[config.mk]
export PLATFORM = ihp-sg13g2
export DESIGN_NAME = mcu_run_monitor_flat
export DESIGN_NICKNAME = d
export VERILOG_FILES = /design/src/rtl/mcu_run_monitor_if.sv /design/src/rtl/mcu_run_monitor.sv /design/src/flat_wrapper.sv
export SDC_FILE = /design/constraint.sdc
export NUM_CORES = 1
export LEC_CHECK = 0
export BUFFER_PORTS_ARGS = -buffer_cell sg13g2_buf_2
export CORE_MARGIN = 35
export CORE_UTILIZATION = 50
export DETAILED_ROUTE_END_ITERATION = 12
export PLACE_DENSITY = 0.7
export SLEW_MARGIN = 20
export SYNTH_ARGS = -nofsm -noshare
export SYNTH_HDL_FRONTEND = slang
export SYNTH_SLANG_ARGS = --single-unit
[constraint.sdc]
create_clock -name clk -period 2.8 [get_ports clk]
set_input_delay 0.56 -clock clk [delete_from_list [all_inputs] [get_ports clk]]
set_output_delay 0.56 -clock clk [all_outputs]
set_load 0.05 [all_outputs]
[src/rtl/mcu_run_monitor_if.sv]
// Run-monitor signal bundle: start/breakpoint control, core-facing sample
// and clear/enable lines, run status and the trace readout port.
interface mcu_run_monitor_if #(
    parameter int unsigned ADDR_W      = 16,
    parameter int unsigned DATA_W      = 16,
    parameter int unsigned TRACE_DEPTH = 16
);
    localparam int unsigned CNT_W = $clog2(TRACE_DEPTH) + 1;

    logic                     start;
    logic                     bp_en;
    logic [ADDR_W-1:0]        bp_addr;
    logic [ADDR_W-1:0]        PC_next;
    logic [DATA_W-1:0]        write_back_data;
    logic                     core_nClear;
    logic                     core_en;
    logic                     halted;
    logic [1:0]               halt_cause;
    logic [31:0]              cycle_count;
    logic [CNT_W-1:0]         trace_count;
    logic                     rd_en;
    logic [ADDR_W+DATA_W-1:0] rd_data;
    logic                     rd_valid;

    modport master (
        output start, bp_en, bp_addr, PC_next, write_back_data, rd_en,
        input  core_nClear, core_en, halted, halt_cause, cycle_count,
               trace_count, rd_data, rd_valid
    );

    modport slave (
        input  start, bp_en, bp_addr, PC_next, write_back_data, rd_en,
        output core_nClear, core_en, halted, halt_cause, cycle_count,
               trace_count, rd_data, rd_valid
    );
endinterface

[src/rtl/mcu_run_monitor.sv]
// Run-control and trace block: holds the core in clear, releases it, enables
// it while recording {PC_next, write_back_data} per cycle into a circular
// buffer, halts on breakpoint / stall / cycle budget, and allows readout.
module mcu_run_monitor #(
    parameter int unsigned ADDR_W      = 16,
    parameter int unsigned DATA_W      = 16,
    parameter int unsigned TRACE_DEPTH = 16,
    parameter int unsigned HOLD_CYCLES = 8,
    parameter int unsigned STALL_LIMIT = 4,
    parameter int unsigned MAX_CYCLES  = 65535
) (
    input logic              clk,
    input logic              Clear,
    mcu_run_monitor_if.slave bus
);
    localparam int unsigned PTR_W   = $clog2(TRACE_DEPTH);
    localparam int unsigned CNT_W   = PTR_W + 1;
    localparam int unsigned ENT_W   = ADDR_W + DATA_W;
    localparam int unsigned HOLD_W  = $clog2(HOLD_CYCLES + 1);
    localparam int unsigned STALL_W = $clog2(STALL_LIMIT + 1);

    localparam logic [CNT_W-1:0]   FULL      = CNT_W'(TRACE_DEPTH);
    localparam logic [HOLD_W-1:0]  HOLD_LOAD = HOLD_W'(HOLD_CYCLES);
    localparam logic [STALL_W-1:0] STALL_HIT = STALL_W'(STALL_LIMIT - 1);
    localparam logic [32:0]        BUDGET    = 33'(MAX_CYCLES);

    typedef enum logic [1:0] {
        IDLE,
        RESET_HOLD,
        RUN,
        HALTED
    } state_e;

    typedef enum logic [1:0] {
        CAUSE_NONE,
        CAUSE_BP,
        CAUSE_STALL,
        CAUSE_BUDGET
    } cause_e;

    state_e             state_q, state_d;
    cause_e             cause_q, cause_d;
    logic [HOLD_W-1:0]  hold_q;
    logic [STALL_W-1:0] stall_q, stall_d;
    logic [ADDR_W-1:0]  prev_pc_q;
    logic               first_q;
    logic [31:0]        cyc_q;
    logic [PTR_W-1:0]   wr_ptr_q, rd_ptr_q;
    logic [CNT_W-1:0]   cnt_q;
    logic [ENT_W-1:0]   mem [TRACE_DEPTH];
    logic [ENT_W-1:0]   rd_data_q;
    logic               rd_valid_q;
    logic               nclr_q;

    logic launch;
    logic sample;
    logic do_read;

    // Next-state, halt decision and per-cycle action strobes
    always_comb begin
        state_d = state_q;
        cause_d = cause_q;
        stall_d = stall_q;
        launch  = 1'b0;
        sample  = 1'b0;
        do_read = 1'b0;

        unique case (state_q)
            IDLE: begin
                if (bus.start) begin
                    state_d = RESET_HOLD;
                    launch  = 1'b1;
                end else if (bus.rd_en && (cnt_q != '0)) begin
                    do_read = 1'b1;
                end
            end
            RESET_HOLD: begin
                if (hold_q <= HOLD_W'(1)) begin
                    state_d = RUN;
                end
            end
            RUN: begin
                sample = 1'b1;
                if (first_q || (bus.PC_next != prev_pc_q)) begin
                    stall_d = '0;
                end else begin
                    stall_d = stall_q + STALL_W'(1);
                end
                if (bus.bp_en && (bus.PC_next == bus.bp_addr)) begin
                    state_d = HALTED;
                    cause_d = CAUSE_BP;
                end else if (stall_d == STALL_HIT) begin
                    state_d = HALTED;
                    cause_d = CAUSE_STALL;
                end else if (({1'b0, cyc_q} + 33'd1) == BUDGET) begin
                    state_d = HALTED;
                    cause_d = CAUSE_BUDGET;
                end
            end
            HALTED: begin
                // start takes precedence; a coincident read is dropped
                if (bus.start) begin
                    state_d = RESET_HOLD;
                    launch  = 1'b1;
                end else if (bus.rd_en && (cnt_q != '0)) begin
                    do_read = 1'b1;
                end
            end
            default: state_d = IDLE;
        endcase

        if (launch) begin
            cause_d = CAUSE_NONE;
        end
    end

    // State, halt cause, hold counter and registered core clear
    always_ff @(posedge clk) begin
        if (Clear) begin
            state_q <= IDLE;
            cause_q <= CAUSE_NONE;
            hold_q  <= '0;
            nclr_q  <= 1'b0;
        end else begin
            state_q <= state_d;
            cause_q <= cause_d;
            nclr_q  <= (state_d == RUN) || (state_d == HALTED);
            if (launch) begin
                hold_q <= HOLD_LOAD;
            end else if (state_q == RESET_HOLD) begin
                hold_q <= hold_q - HOLD_W'(1);
            end
        end
    end

    // Per-sample bookkeeping: stall tracking and saturating cycle count
    always_ff @(posedge clk) begin
        if (Clear || launch) begin
            stall_q   <= '0;
            first_q   <= 1'b1;
            prev_pc_q <= '0;
            cyc_q     <= '0;
        end else if (sample) begin
            stall_q   <= stall_d;
            first_q   <= 1'b0;
            prev_pc_q <= bus.PC_next;
            if (cyc_q != '1) begin
                cyc_q <= cyc_q + 32'd1;
            end
        end
    end

    // Trace pointers and occupancy; a write into a full buffer drops the oldest
    always_ff @(posedge clk) begin
        if (Clear || launch) begin
            wr_ptr_q <= '0;
            rd_ptr_q <= '0;
            cnt_q    <= '0;
        end else if (sample) begin
            wr_ptr_q <= wr_ptr_q + PTR_W'(1);
            if (cnt_q == FULL) begin
                rd_ptr_q <= rd_ptr_q + PTR_W'(1);
            end else begin
                cnt_q <= cnt_q + CNT_W'(1);
            end
        end else if (do_read) begin
            rd_ptr_q <= rd_ptr_q + PTR_W'(1);
            cnt_q    <= cnt_q - CNT_W'(1);
        end
    end

    // Trace storage, written once per run cycle
    always_ff @(posedge clk) begin
        if (sample) begin
            mem[wr_ptr_q] <= {bus.PC_next, bus.write_back_data};
        end
    end

    // Registered readout of the oldest entry
    always_ff @(posedge clk) begin
        if (Clear) begin
            rd_valid_q <= 1'b0;
            rd_data_q  <= '0;
        end else begin
            rd_valid_q <= do_read;
            if (do_read) begin
                rd_data_q <= mem[rd_ptr_q];
            end
        end
    end

    assign bus.core_nClear = nclr_q;
    assign bus.core_en     = (state_q == RUN);
    assign bus.halted      = (state_q == HALTED);
    assign bus.halt_cause  = cause_q;
    assign bus.cycle_count = cyc_q;
    assign bus.trace_count = cnt_q;
    assign bus.rd_data     = rd_data_q;
    assign bus.rd_valid    = rd_valid_q;

endmodule
[src/flat_wrapper.sv]
// flat-port wrapper written by rule: the top's interface ports become plain ports
module mcu_run_monitor_flat 
#(
    parameter int unsigned ADDR_W      = 16,
    parameter int unsigned DATA_W      = 16,
    parameter int unsigned TRACE_DEPTH = 16,
    parameter int unsigned HOLD_CYCLES = 8,
    parameter int unsigned STALL_LIMIT = 4,
    parameter int unsigned MAX_CYCLES  = 65535
)
  (clk, Clear, bus_start, bus_bp_en, bus_bp_addr, bus_PC_next, bus_write_back_data, bus_rd_en, bus_core_nClear, bus_core_en, bus_halted, bus_halt_cause, bus_cycle_count, bus_trace_count, bus_rd_data, bus_rd_valid);
  mcu_run_monitor_if #(.ADDR_W(ADDR_W), .DATA_W(DATA_W), .TRACE_DEPTH(TRACE_DEPTH)) bus_i ();
  input logic clk;
  input logic Clear;
  input wire logic [$bits(bus_i.start)-1:0] bus_start;
  input wire logic [$bits(bus_i.bp_en)-1:0] bus_bp_en;
  input wire logic [$bits(bus_i.bp_addr)-1:0] bus_bp_addr;
  input wire logic [$bits(bus_i.PC_next)-1:0] bus_PC_next;
  input wire logic [$bits(bus_i.write_back_data)-1:0] bus_write_back_data;
  input wire logic [$bits(bus_i.rd_en)-1:0] bus_rd_en;
  output wire logic [$bits(bus_i.core_nClear)-1:0] bus_core_nClear;
  output wire logic [$bits(bus_i.core_en)-1:0] bus_core_en;
  output wire logic [$bits(bus_i.halted)-1:0] bus_halted;
  output wire logic [$bits(bus_i.halt_cause)-1:0] bus_halt_cause;
  output wire logic [$bits(bus_i.cycle_count)-1:0] bus_cycle_count;
  output wire logic [$bits(bus_i.trace_count)-1:0] bus_trace_count;
  output wire logic [$bits(bus_i.rd_data)-1:0] bus_rd_data;
  output wire logic [$bits(bus_i.rd_valid)-1:0] bus_rd_valid;
  assign bus_i.start = bus_start;
  assign bus_i.bp_en = bus_bp_en;
  assign bus_i.bp_addr = bus_bp_addr;
  assign bus_i.PC_next = bus_PC_next;
  assign bus_i.write_back_data = bus_write_back_data;
  assign bus_i.rd_en = bus_rd_en;
  assign bus_core_nClear = bus_i.core_nClear;
  assign bus_core_en = bus_i.core_en;
  assign bus_halted = bus_i.halted;
  assign bus_halt_cause = bus_i.halt_cause;
  assign bus_cycle_count = bus_i.cycle_count;
  assign bus_trace_count = bus_i.trace_count;
  assign bus_rd_data = bus_i.rd_data;
  assign bus_rd_valid = bus_i.rd_valid;
  mcu_run_monitor #(.ADDR_W(ADDR_W), .DATA_W(DATA_W), .TRACE_DEPTH(TRACE_DEPTH), .HOLD_CYCLES(HOLD_CYCLES), .STALL_LIMIT(STALL_LIMIT), .MAX_CYCLES(MAX_CYCLES)) u_core (.clk(clk), .Clear(Clear), .bus(bus_i));
endmodule
Yosys cells after proc, flatten, opt, wreduce, memory -nomap -nowiden
Memory sizes are Yosys's and may differ from the RTL's. A register that Yosys moved wholly into a read port is not among the register bits.
Cells that the tools add are included.
{ "word_totals": {"reg_bits": 75, "latch_bits": 0, "ramBits": 512, "romBits": 0, "in_bits": 53, "out_inout_bits": 75, "wordCells": 80, "n_memories": 1} }
{ "op_classes": {"addsub": 8, "multipliers": 0, "div": 0, "order_cmp": 1, "eq_ne": 13, "shift": 0, "mux": 27, "bitwise_logic": 0, "n_reduce_logical": 17} }
{ "mem_list": {"columns": ["name", "depth", "word_bits", "read_ports", "rd_ports_with_merged_regs", "wr", "line", "rtl"], "rows": [
  ["u_core.mem", 16, 32, 1, 1, 1, "mcu_run_monitor.sv:50", "logic [ENT_W-1:0] mem [TRACE_DEPTH];"]
]} }
{ "ops": {"columns": ["operator", "count"], "rows": [
  ["adder 32 x 1 -> 33 bit, second input constant", 1],
  ["== test 33 x 16 -> 1 bit, second input constant", 1],
  ["adder 32 x 1 -> 32 bit, second input constant", 1],
  ["!= test 32 bit, second input constant", 1],
  ["two-way mux 4 bit", 5],
  ["== test 16 bit", 1],
  ["two-way mux 2 bit", 8],
  ["!= test 16 bit", 1],
  ["two-way mux 5 bit", 3],
  ["AND reduction 2 bit", 5],
  ["adder 4 x 1 -> 4 bit, second input constant", 2],
  ["== test 2 bit, second input constant", 4],
  ["two-way mux 1 bit", 8],
  ["two-way mux 3 bit", 2],
  ["one-hot mux 2 bit (3 select lines)", 1],
  ["adder 5 x 1 -> 5 bit, second input constant", 1],
  ["== test 5 bit, second input constant", 1],
  ["nonzero test 5 bit", 1],
  ["subtractor 5 x 1 -> 5 bit, second input constant", 1],
  ["<= comparator 4 x 1 -> 1 bit, second input constant", 1],
  ["!= test 2 bit, second input constant", 2],
  ["nonzero test 2 bit", 2],
  ["OR reduction 2 bit", 2],
  ["subtractor 4 x 1 -> 4 bit, second input constant", 1],
  ["other kinds (7)", 10]
]} }

Logic depth before layout (Yosys ltp)
Gate-level depths: netlist (run 1).
{ "depth": {"ltp_word": 10, "depth_mapped": 11, "depth_no_buf": 7} }

Worst setup path before layout (run 1)
OpenSTA, ideal clock, no wires.
{ "synth_timing": {"path_kind": "input-to-reg", "from": "input bus_PC_next[8]", "to": "register u_core.cause_q[0] (netlist: u_core.bus.halt_cause[0])", "setup_time_ns": 0.136, "t_arrival_ns": 1.461, "t_required_ns": 2.664, "slack_ns": 1.204, "stages": 7, "path_cell_list": "buf_1 -> xor2_1 -> nor4_1 -> nand3_1 -> nor4_1 -> a21o_1 -> a221oi_1"} }
{ "synth_via": {"elab_chain_len": 7} }
{ "synth_rtl": {"columns": ["item", "line", "rtl"], "rows": [
  ["from (decl)", "flat_wrapper.sv:18", "input wire logic [$bits(bus_i.PC_next)-1:0] bus_PC_next;"],
  ["!= test 16 bit", "mcu_run_monitor.sv:84", "if (first_q || (bus.PC_next != prev_pc_q)) begin"],
  ["logical OR 1 bit", "mcu_run_monitor.sv:84", null],
  ["two-way mux 3 bit", "mcu_run_monitor.sv:84", null],
  ["two-way mux 3 bit", "mcu_run_monitor.sv:68", "unique case (state_q)"],
  ["== test 3 x 2 -> 1 bit", "mcu_run_monitor.sv:92", "end else if (stall_d == STALL_HIT) begin"],
  ["nonzero test 3 bit (no source line) / two-way mux 2 bit (equally long branches)", null, null],
  ["AND reduction 2 bit (no source line) / two-way mux 2 bit (equally long branches)", null, null],
  ["to (signal assigned)", "mcu_run_monitor.sv:126", "cause_q <= cause_d;"],
  ["to (decl)", "mcu_run_monitor.sv:42", "cause_e cause_q, cause_d;"]
]} }
Parallel ways exist; a longest one is shown, timed or not. The select of a mux whose other input is x is not followed.
A chain may end at the register's enable or synchronous reset.

Final worst setup path (run 1)
{ "layout_timing": {"from": "register u_core.state_q[0]", "to": "output bus_core_en"} }
{ "layout_via": {"elab_chain_len": 1} }
{ "layout_rtl": {"columns": ["item", "line", "rtl"], "rows": [
  ["from (decl)", "mcu_run_monitor.sv:41", "state_e state_q, state_d;"],
  ["from (signal assigned)", "mcu_run_monitor.sv:125", "state_q <= state_d;"],
  ["== test 2 bit", "mcu_run_monitor.sv:193", "assign bus.core_en = (state_q == RUN);"],
  ["to (decl)", "flat_wrapper.sv:22", "output wire logic [$bits(bus_i.core_en)-1:0] bus_core_en;"]
]} }
Every way passes these cells.

==> impl_metrics.csv, run 1 <==
group,metric,value,unit
outcome,status,"finished with violations",
outcome,violations,"max-fanout violations",
floorplanning,core,103000,µm²
finish,fin_cells,2860,
floorplanning,die_h,394,µm
yosys,yosys.area.top_type,"dfrbpq_1",
setup_path,reg2regPathDepth,6,
clock_tree,root_buffer,"buf_16",
timing,slew_headroom,0.709,
yosys,ys.warnings.count,1,
detailed_routing,dr.pass1.iters,4,
min_path,whs_path_depth,2,
floorplanning,row_count,84,
global_routing,grt_overflow,0,
placed_design,place.gp.congestion,0.498,
setup_path,cp.required,2.24,ns
setup_path,path_depth,5,
min_path,hold_start,"u_core.bus.rd_data[26]",
placed_design,io_buffers,127,
placed_design,dpl.hpwl,76.0,mm
clock_tree,cts.sinks,618,
finish,antennaDiodeCount,0,
yosys,yosys-top-cells-area,"dfrbpq_1 58%, mux2_1 18%, mux4_1 12%, buf_1 1.7%, nand2_1 1.6%",
clock_tree,ctsLongestPathBuffers,3,
setup_path,critPathMaxFanout,7,
power,vdd_drop_max,5.41,mV
global_routing,grt_pass1_vias,18800,
yosys,synth_seq_area_share,0.577,
clock_tree,cts_tree,"built",
detailed_routing,wire_per_inst,35.4,µm
global_routing,grt_max_degree,17,
detailed_routing,via_count,17200,
clock_tree,clk_pin_slew,0.02,ns
floorplanning,start_util,0.510,
clock_tree,cts_setup_buffers,0,
finish,area_growth,18.9,%
timing,drv_fanout,1,
min_path,whs_endpoint,"u_core.bus.rd_data[26]",
setup_path,cp_cell_sequence,"nand2b_1 > inv_1 > buf_1 > buf_1 > buf_2",
global_routing,top_usage_layer,"Metal2",
clock_tree,holdBufCountCts,0,
setup_path,crit_path_start_kind,"flip-flop",
run,drv_cap,0,
yosys,synth_cell_types,34,
global_routing,metal4_usage,0.000323,
setup_path,cpMaxStageDelayCell,"nand2b_1",
timing,finalHoldViolCount,0,
floorplanning,dieWidth,394,µm
global_routing,use_metal3,0.138,
floorplanning,taps,0,
yosys,netlist_instances,1991,
floorplanning,die-area,155000,µm²
timing,period_share,0.771,
yosys,yosysTopAreaCellShare,0.577,
yosys,ys_top_cells_by_count,"618 x dfrbpq_1, 514 x mux2_1, 160 x mux4_1",
setup_path,worstSetupEndpointType,"output port",
clock_tree,cts_made_buffers,95,
setup_path,r2r_start,"u_core.state_q[0]",
global_routing,antenna_found_initial,0,
timing,worst_slew_pin_slew,0.729,ns
min_path,hp-class,"flip-flop to flip-flop",
detailed_routing,drt_iter0_markers,783,
timing,setup_violations,0,
floorplanning,ios,128,
finish,fin_nets,2912,
yosys,yosys_most_used_dff,"dfrbpq_1",
yosys,synth_area,52400,µm²
setup_path,critPathBufInv,4,
placed_design,numPlacedInstances,2762,
detailed_routing,vias_per_cell,6.02,
timing,setup_tns,0,ns
timing,period_needed,2.16,ns
timing,finalMaxSlewViolations,0,
finish,final_util,0.607,
global_routing,metal2_usage,0.205,
timing,maxClockFrequency,463,MHz
clock_tree,post_cts_resized,0,
yosys,syn_area_per_cell,26.3,µm²
setup_path,crit_path_frequent_cell,"buf_1",
setup_path,max_stage_delay,0.25,ns
setup_path,path_class,"flip-flop to output port",
detailed_routing,ant_nets,0,
timing,clock_skew,0.0103,ns
global_routing,grt_usage,0.0841,
global_routing,grt_pass1_wl,150,mm
clock_tree,cts-htree-levels,4,
timing,rsz0062_at_grt,"no",
detailed_routing,drc,0,
clock_tree,clk_latency,0.34,ns
setup_path,r2r_slack,0.70,ns
setup_path,critPathArrivalTime,1.60,ns
setup_path,reg2reg_to,"u_core.mem[9][17]",
power,power.leakage,2950,nW
setup_path,cpLargestDelayFamily,"buffers and inverters",
power,powerDensity,368,nW/µm²
yosys,ys_ff_latch,618,
detailed_routing,routed_wl,101,mm
finish,drive_above_1_share,0.0979,
yosys,yosysMostFrequentCell,"dfrbpq_1",
[cells by family after synthesis]
family                    after synthesis  synth area share
DFF                                   618             0.577
xor gates and xnor gates               78            0.0216
muxes                                 674             0.294
buffers and inverters                 245            0.0424
other                                   1          0.000138
and+or+nand+nor                       299            0.0501
AOI/OAI and AO/OA                      76            0.0141
[worst reg2reg max path, stage delays in order, from the launching register on]
cell      delay, ns
dfrbpq_1       0.21
nand2b_1       0.25
inv_1          0.19
nand3_1        0.20
nor3_1         0.59
buf_2          0.34
mux2_1         0.20
[power by group]
part	internal, mW	switching, mW
combinational	1.22	1.07
clock	5.08	2.62
sequential	12.7	0.237
[worst max path at each step]
| stage | to | startpoint | slack [ns] |
|---|---|---|---|
| 2_1_floorplan | u_core.bus.halt_cause[0] | bus_PC_next[8] | 1.20 |
| 3_3_place_gp | u_core.bus.rd_data[11] | bus_start | 0.75 |
| 3_5_place_dp | u_core.bus.rd_data[17] | bus_start | 0.57 |
| 4_1_cts | bus_core_en | u_core.state_q[0] | 0.56 |
| 5_1_grt | bus_core_en | u_core.state_q[0] | 0.43 |
| 6_report | bus_core_en | u_core.state_q[0] | 0.64 |
[flip-flops by register name, summed over array words and instances (netlist names)]
register,cells
u_core.mem,512
u_core.wr_ptr_q,4
u_core.bus.rd_valid,1
u_core.bus.cycle_count,32
u_core.hold_q,4
u_core.stall_q,3
u_core.bus.rd_data,32
u_core.first_q,1
u_core.prev_pc_q,16
u_core.bus.halt_cause,2
u_core.rd_ptr_q,4
u_core.state_q,1
u_core.bus.core_nClear,1
u_core.bus.trace_count,5
[through the flow]
step                      instance area (µm²)  hold slack [ns]  power [mW]  setup WS [ns]
after global routing                    62400            0.317        23.5          0.432
after global placement                  57900            0.287        15.3          0.746
after detailed placement                57900            0.292        15.3          0.568
after CTS                               62400            0.299        23.0          0.558
final                                   62400            0.299        23.0          0.642
after floorplan                         56900            0.285        14.8           1.20
[cell usage in the layout, fill, tap and decap left out]
cell type,netlist,final
buf_16,0,98
nand3_1,25,25
a221oi_1,7,7
nand2_2,3,3
xnor2_1,29,29
or2_1,3,3
tiehi,1,618
nor4_1,13,13
nand2_1,112,112
nand4_1,20,20
dfrbpq_1,618,618
nand2b_1,6,6
and3_1,5,5
nand3b_1,2,2
and2_1,9,9
and4_1,1,1
a21o_1,2,2
or3_1,7,7
buf_4,19,8
mux2_1,514,514
buf_2,76,159
nor2_1,65,65
inv_1,15,15
nor4_2,5,5
nor2b_1,5,5
buf_1,123,216
or4_1,3,3
mux4_1,160,160
a21oi_2,1,1
buf_8,12,1
nor3_1,10,10
a21oi_1,57,57
xor2_1,49,49
nor3_2,5,5
o21ai_1,9,9
[final cells by class]
type	count	area, µm²
inverter	15	81.6
fill	4779	40400
sequential	618	30300
tie	618	4490
multi-input combinational	1127	19900
timing repair buffer	384	3150
clock buffer	98	4450
[per-layer routing]
layer | vias to the layer above | wire length [µm]
Metal5 | - | 0
Metal4 | 0 | 840
Metal3 | 158 | 45200
Metal2 | 8105 | 55100
Metal1 | 8946 | -
(Power assumes the default switching activity.)
==> inputs of run 2 (changes only) <==
Clock period 2.8 ns to 2.2 ns, I/O delays scaled along.
==> impl_metrics.csv, run 2 (synthesized netlist as in run 1, its figures left out) <==
group,metric,value,unit
outcome,status,"finished with violations",
outcome,violations,"max-fanout violations",
power,power.leakage,2960,nW
clock_tree,cts-htree-levels,4,
power,p_total,29.2,mW
timing,finalHoldViolCount,0,
timing,drv_fanout,1,
finish,fin_nets,2920,
finish,final_util,0.609,
global_routing,grt_usage,0.0848,
detailed_routing,dr.pass1.iters,5,
timing,worst_slew_pin_slew,0.516,ns
clock_tree,clk_pin_slew,0.02,ns
timing,finalMaxSlewViolations,0,
finish,area_growth,19.4,%
setup_path,path_class,"flip-flop to flip-flop",
power,clkPwrFrac,0.335,
clock_tree,clk_latency,0.34,ns
timing,clock_skew,0.0129,ns
global_routing,grt_overflow,0,
setup_path,startpoint,"u_core.bus.cycle_count[0]",
min_path,hp-class,"flip-flop to flip-flop",
global_routing,grt_pass1_wl,151,mm
global_routing,antenna_found_initial,0,
min_path,hold_start,"u_core.bus.rd_data[17]",
clock_tree,cts.sinks,618,
clock_tree,cts_made_buffers,95,
timing,holdWs,0.295,ns
run,drv_cap,0,
power,combPwrFrac,0.100,
finish,drive_above_1_share,0.112,
finish,regMostFlops,"u_core.mem",
setup_path,critPathArrivalTime,2.05,ns
power,pwr-share-seq,0.564,
detailed_routing,vias_per_cell,6.03,
timing,setup_violations,0,
floorplanning,taps,0,
clock_tree,cts_setup_buffers,0,
setup_path,r2r_start,"u_core.bus.cycle_count[0]",
global_routing,grt_pass1_vias,18900,
placed_design,place.gp.congestion,0.497,
setup_path,cpMaxStageDelayCell,"nor4_2",
clock_tree,cts_tree,"built",
detailed_routing,routed_wl,102,mm
power,p_switching,4.99,mW
timing,setup_tns,0,ns
floorplanning,row_count,84,
power,powerDensity,467,nW/µm²
floorplanning,die-area,155000,µm²
clock_tree,root_buffer,"buf_16",
floorplanning,ios,128,
global_routing,grt_max_degree,17,
setup_path,crit_path_start_kind,"flip-flop",
clock_tree,holdBufCountCts,0,
finish,largest_reg_flops,512,
setup_path,critPathMaxFanout,7,
setup_path,worstSetupEndpointType,"flip-flop",
timing,maxClockFrequency,543,MHz
timing,slew_headroom,0.794,
placed_design,io_buffers,127,
floorplanning,dieWidth,394,µm
detailed_routing,wire_per_inst,35.4,µm
detailed_routing,drt_iter0_markers,702,
finish,antennaDiodeCount,0,
placed_design,dpl.hpwl,76.2,mm
clock_tree,post_cts_resized,0,
setup_path,cp_cell_sequence,"nand4_1 > nor4_2 > nand3_1 > buf_1 > buf_1 > nand4_1 > xor2_1 > nor2_1",
setup_path,max_stage_delay,0.34,ns
floorplanning,die_h,394,µm
detailed_routing,drc,0,
finish,layout_common_cells,"618 x dfrbpq_1, 618 x tiehi, 514 x mux2_1",
floorplanning,start_util,0.510,
clock_tree,ctsLongestPathBuffers,3,
floorplanning,core,103000,µm²
power,vdd_drop_max,15.7,mV
power,sw_frac_of_total,0.171,
detailed_routing,ant_nets,0,
setup_path,cp.required,2.41,ns
detailed_routing,via_count,17300,
timing,period_needed,1.84,ns
timing,period_share,0.836,
timing,rsz0062_at_grt,"no",
power,internal_power,24.2,mW
[run 2: worst max-delay path, delay by kind of cell (launching register included)]
kind / cells / cell delay, ns
flops: 1 / 0.24
buf+inv: 2 / 0.31
xor+xnor: 1 / 0.11
simple gates: 5 / 1.05
[run 2: power groups by stage]
stage | Clock (mW) | Combinational (mW) | Sequential [mW]
floorplan | 0 | 2.15 | 16.6
global placement | 0 | 2.90 | 16.6
detailed placement | 0 | 2.92 | 16.6
CTS | 9.85 | 2.94 | 16.5
global route | 10.3 | 3.16 | 16.5
finish | 9.80 | 2.93 | 16.5
[run 2: layout make-up]
type / instances / area [µm²]
fill: 4736 / 40100
sequential: 618 / 30300
multi-input combinational: 1127 / 19900
tie: 618 / 4490
clock buffer: 98 / 4450
timing repair buffer: 392 / 3380
inverter: 15 / 81.6
[run 2: final timing paths]
path,slack (ns),endpoint,depth (start not counted)
setup / recovery,0.36,u_core.bus.cycle_count[12],8
hold / removal,0.30,u_core.bus.rd_data[17],2
setup reg to reg,0.36,u_core.bus.cycle_count[12],8
hold reg to reg,0.30,u_core.bus.rd_data[17],2
[run 2: per-layer routing]
metal | share of wire | track usage | wire length, µm | vias up
Metal5 | 0 | 0 | 0 | -
Metal1 | - | - | - | 8957
Metal2 | 0.55 | 0.207 | 55700 | 8180
Metal4 | 0.0099 | 0.000269 | 1000 | 0
Metal3 | 0.44 | 0.138 | 44900 | 156
[run 2: through the flow]
stage	cell area, µm²	worst slack [ns]	cells
floorplan	56900	0.662	2608
global placement	58100	0.266	2770
detailed placement	58100	0.320	2770
CTS	62600	0.358	2868
global route	62600	0.140	2868
finish	62600	0.360	2868
==> inputs of run 3 (changes only) <==
Clock period 2.2 ns to 1.9 ns, I/O delays scaled along.
==> impl_metrics.csv, run 3 (synthesized netlist as in run 1, its figures left out) <==
group,metric,value,unit
outcome,status,"finished with violations",
outcome,violations,"max-fanout violations",
run,drv_cap,0,
clock_tree,clk_latency,0.34,ns
finish,antennaDiodeCount,0,
timing,holdWs,0.219,ns
global_routing,grt_pass1_vias,19000,
power,internal_power,28.1,mW
timing,finalHoldViolCount,0,
detailed_routing,routed_wl,102,mm
floorplanning,taps,0,
setup_path,cp_cell_sequence,"nand4_1 > nor4_2 > nand3_1 > buf_2 > buf_1 > nand4_1 > xor2_1 > nor2_1",
floorplanning,ios,128,
detailed_routing,wirelength_metal2,55.4,mm
timing,finalMaxSlewViolations,0,
global_routing,grt_max_degree,17,
clock_tree,clk_pin_slew,0.02,ns
global_routing,grt_overflow,0,
floorplanning,row_count,84,
min_path,hp-class,"primary input to flip-flop",
finish,n_fill_cell,4789,
clock_tree,root_buffer,"buf_16",
timing,drv_fanout,1,
power,combPwrFrac,0.101,
setup_path,crit_path_start_kind,"flip-flop",
setup_path,max_stage_delay,0.32,ns
finish,area_growth,20.3,%
clock_tree,post_cts_resized,0,
setup_path,path_class,"flip-flop to flip-flop",
power,power.leakage,2920,nW
timing,rsz0062_at_grt,"no",
timing,period_needed,1.65,ns
placed_design,place.gp.congestion,0.497,
setup_path,critPathMaxFanout,8,
timing,worst_slew_pin_slew,0.372,ns
clock_tree,cts.sinks,618,
placed_design,io_buffers,127,
floorplanning,start_util,0.510,
setup_path,reg2regPathDepth,8,
timing,setup_violations,0,
timing,clock_skew,0.0125,ns
global_routing,antenna_found_initial,1,
detailed_routing,routed-wl-metal4,1.55,mm
floorplanning,die_h,394,µm
power,pwr-share-seq,0.564,
finish,fin_nets,2943,
power,vdd_drop_max,9.27,mV
timing,slew_headroom,0.851,
detailed_routing,drt_iter0_markers,644,
timing,maxClockFrequency,606,MHz
setup_path,cp.required,2.11,ns
detailed_routing,via_count,17200,
global_routing,grt_usage,0.0849,
detailed_routing,ant_nets,0,
detailed_routing,vias_per_cell,5.96,
setup_path,worstSetupEndpointType,"flip-flop",
floorplanning,dieWidth,394,µm
power,powerDensity,537,nW/µm²
floorplanning,die-area,155000,µm²
clock_tree,holdBufCountCts,0,
floorplanning,core,103000,µm²
clock_tree,cts_made_buffers,95,
detailed_routing,metal3RoutedLength,44.9,mm
timing,setup_tns,0,ns
finish,largest_reg_flops,512,
finish,regMostFlops,"u_core.mem",
min_path,whs_path_depth,2,
setup_path,crit_path_frequent_cell,"nand4_1",
setup_path,cpMaxStageDelayCell,"nor4_2",
detailed_routing,wire_per_inst,35.2,µm
clock_tree,cts-htree-levels,4,
power,sw_frac_of_total,0.171,
detailed_routing,drc,0,
clock_tree,ctsLongestPathBuffers,3,
setup_path,critPathArrivalTime,1.86,ns
detailed_routing,dr.pass1.iters,4,
global_routing,grt_pass1_wl,151,mm
finish,drive_above_1_share,0.124,
finish,layout_common_cells,"618 x dfrbpq_1, 618 x tiehi, 514 x mux2_1",
timing,period_share,0.869,
power,clkPwrFrac,0.335,
clock_tree,cts_tree,"built",
placed_design,dpl.hpwl,76.4,mm
detailed_routing,topRoutingLayerUsed,"Metal4",
power,p_switching,5.79,mW
clock_tree,cts_setup_buffers,0,
run 3: path summary, 6_finish.rpt:
check / from / end / slack (ns)
max: u_core.bus.cycle_count[6] / u_core.bus.cycle_count[14] / 0.25
min: bus_start / u_core.bus.core_nClear / 0.22
max reg2reg: u_core.bus.cycle_count[6] / u_core.bus.cycle_count[14] / 0.25
min reg2reg: u_core.bus.rd_data[30] / u_core.bus.rd_data[30] / 0.30
run 3: worst max-delay path, delay by kind of cell, from the launching register on:
family / cells / cell delay (ns)
buf+inv: 2 / 0.30
simple gates: 5 / 0.88
flops: 1 / 0.24
xor+xnor: 1 / 0.12
run 3: metal layers:
layer,global-route usage,vias up
Metal5,0,-
Metal4,0.00223,0
Metal3,0.138,138
Metal2,0.205,8071
Metal1,-,9009
run 3: area by class of cell:
type                       instances  area [µm²]  share of cell area
sequential                       618       30300               0.480
timing repair buffer             415        3850              0.0611
tie                              618        4490              0.0711
clock buffer                      98        4450              0.0705
inverter                          15        81.6             0.00129
multi-input combinational       1127       19900               0.316
run 3: metrics by stage:
stage          instance area [µm²]  cells  setup slack (ns)  power, mW  utilization
4_1_cts                      63100   2891             0.205       34.0        0.614
2_1_floorplan                56900   2608             0.362       21.8            -
3_5_place_dp                 58600   2793            0.0634       22.6        0.571
5_1_grt                      63100   2891            0.0636       34.7        0.614
3_3_place_gp                 58600   2793            0.0145       22.6        0.571
6_report                     63100   2891             0.250       33.9        0.614
run 3: power groups by stage:
stage                     combinational, mW  clock, mW  sequential (mW)
after floorplan                        2.48          0             19.3
after global placement                 3.37          0             19.2
after detailed placement               3.42          0             19.2
after CTS                              3.44       11.4             19.1
after global routing                   3.70       11.9             19.2
final                                  3.42       11.4             19.1
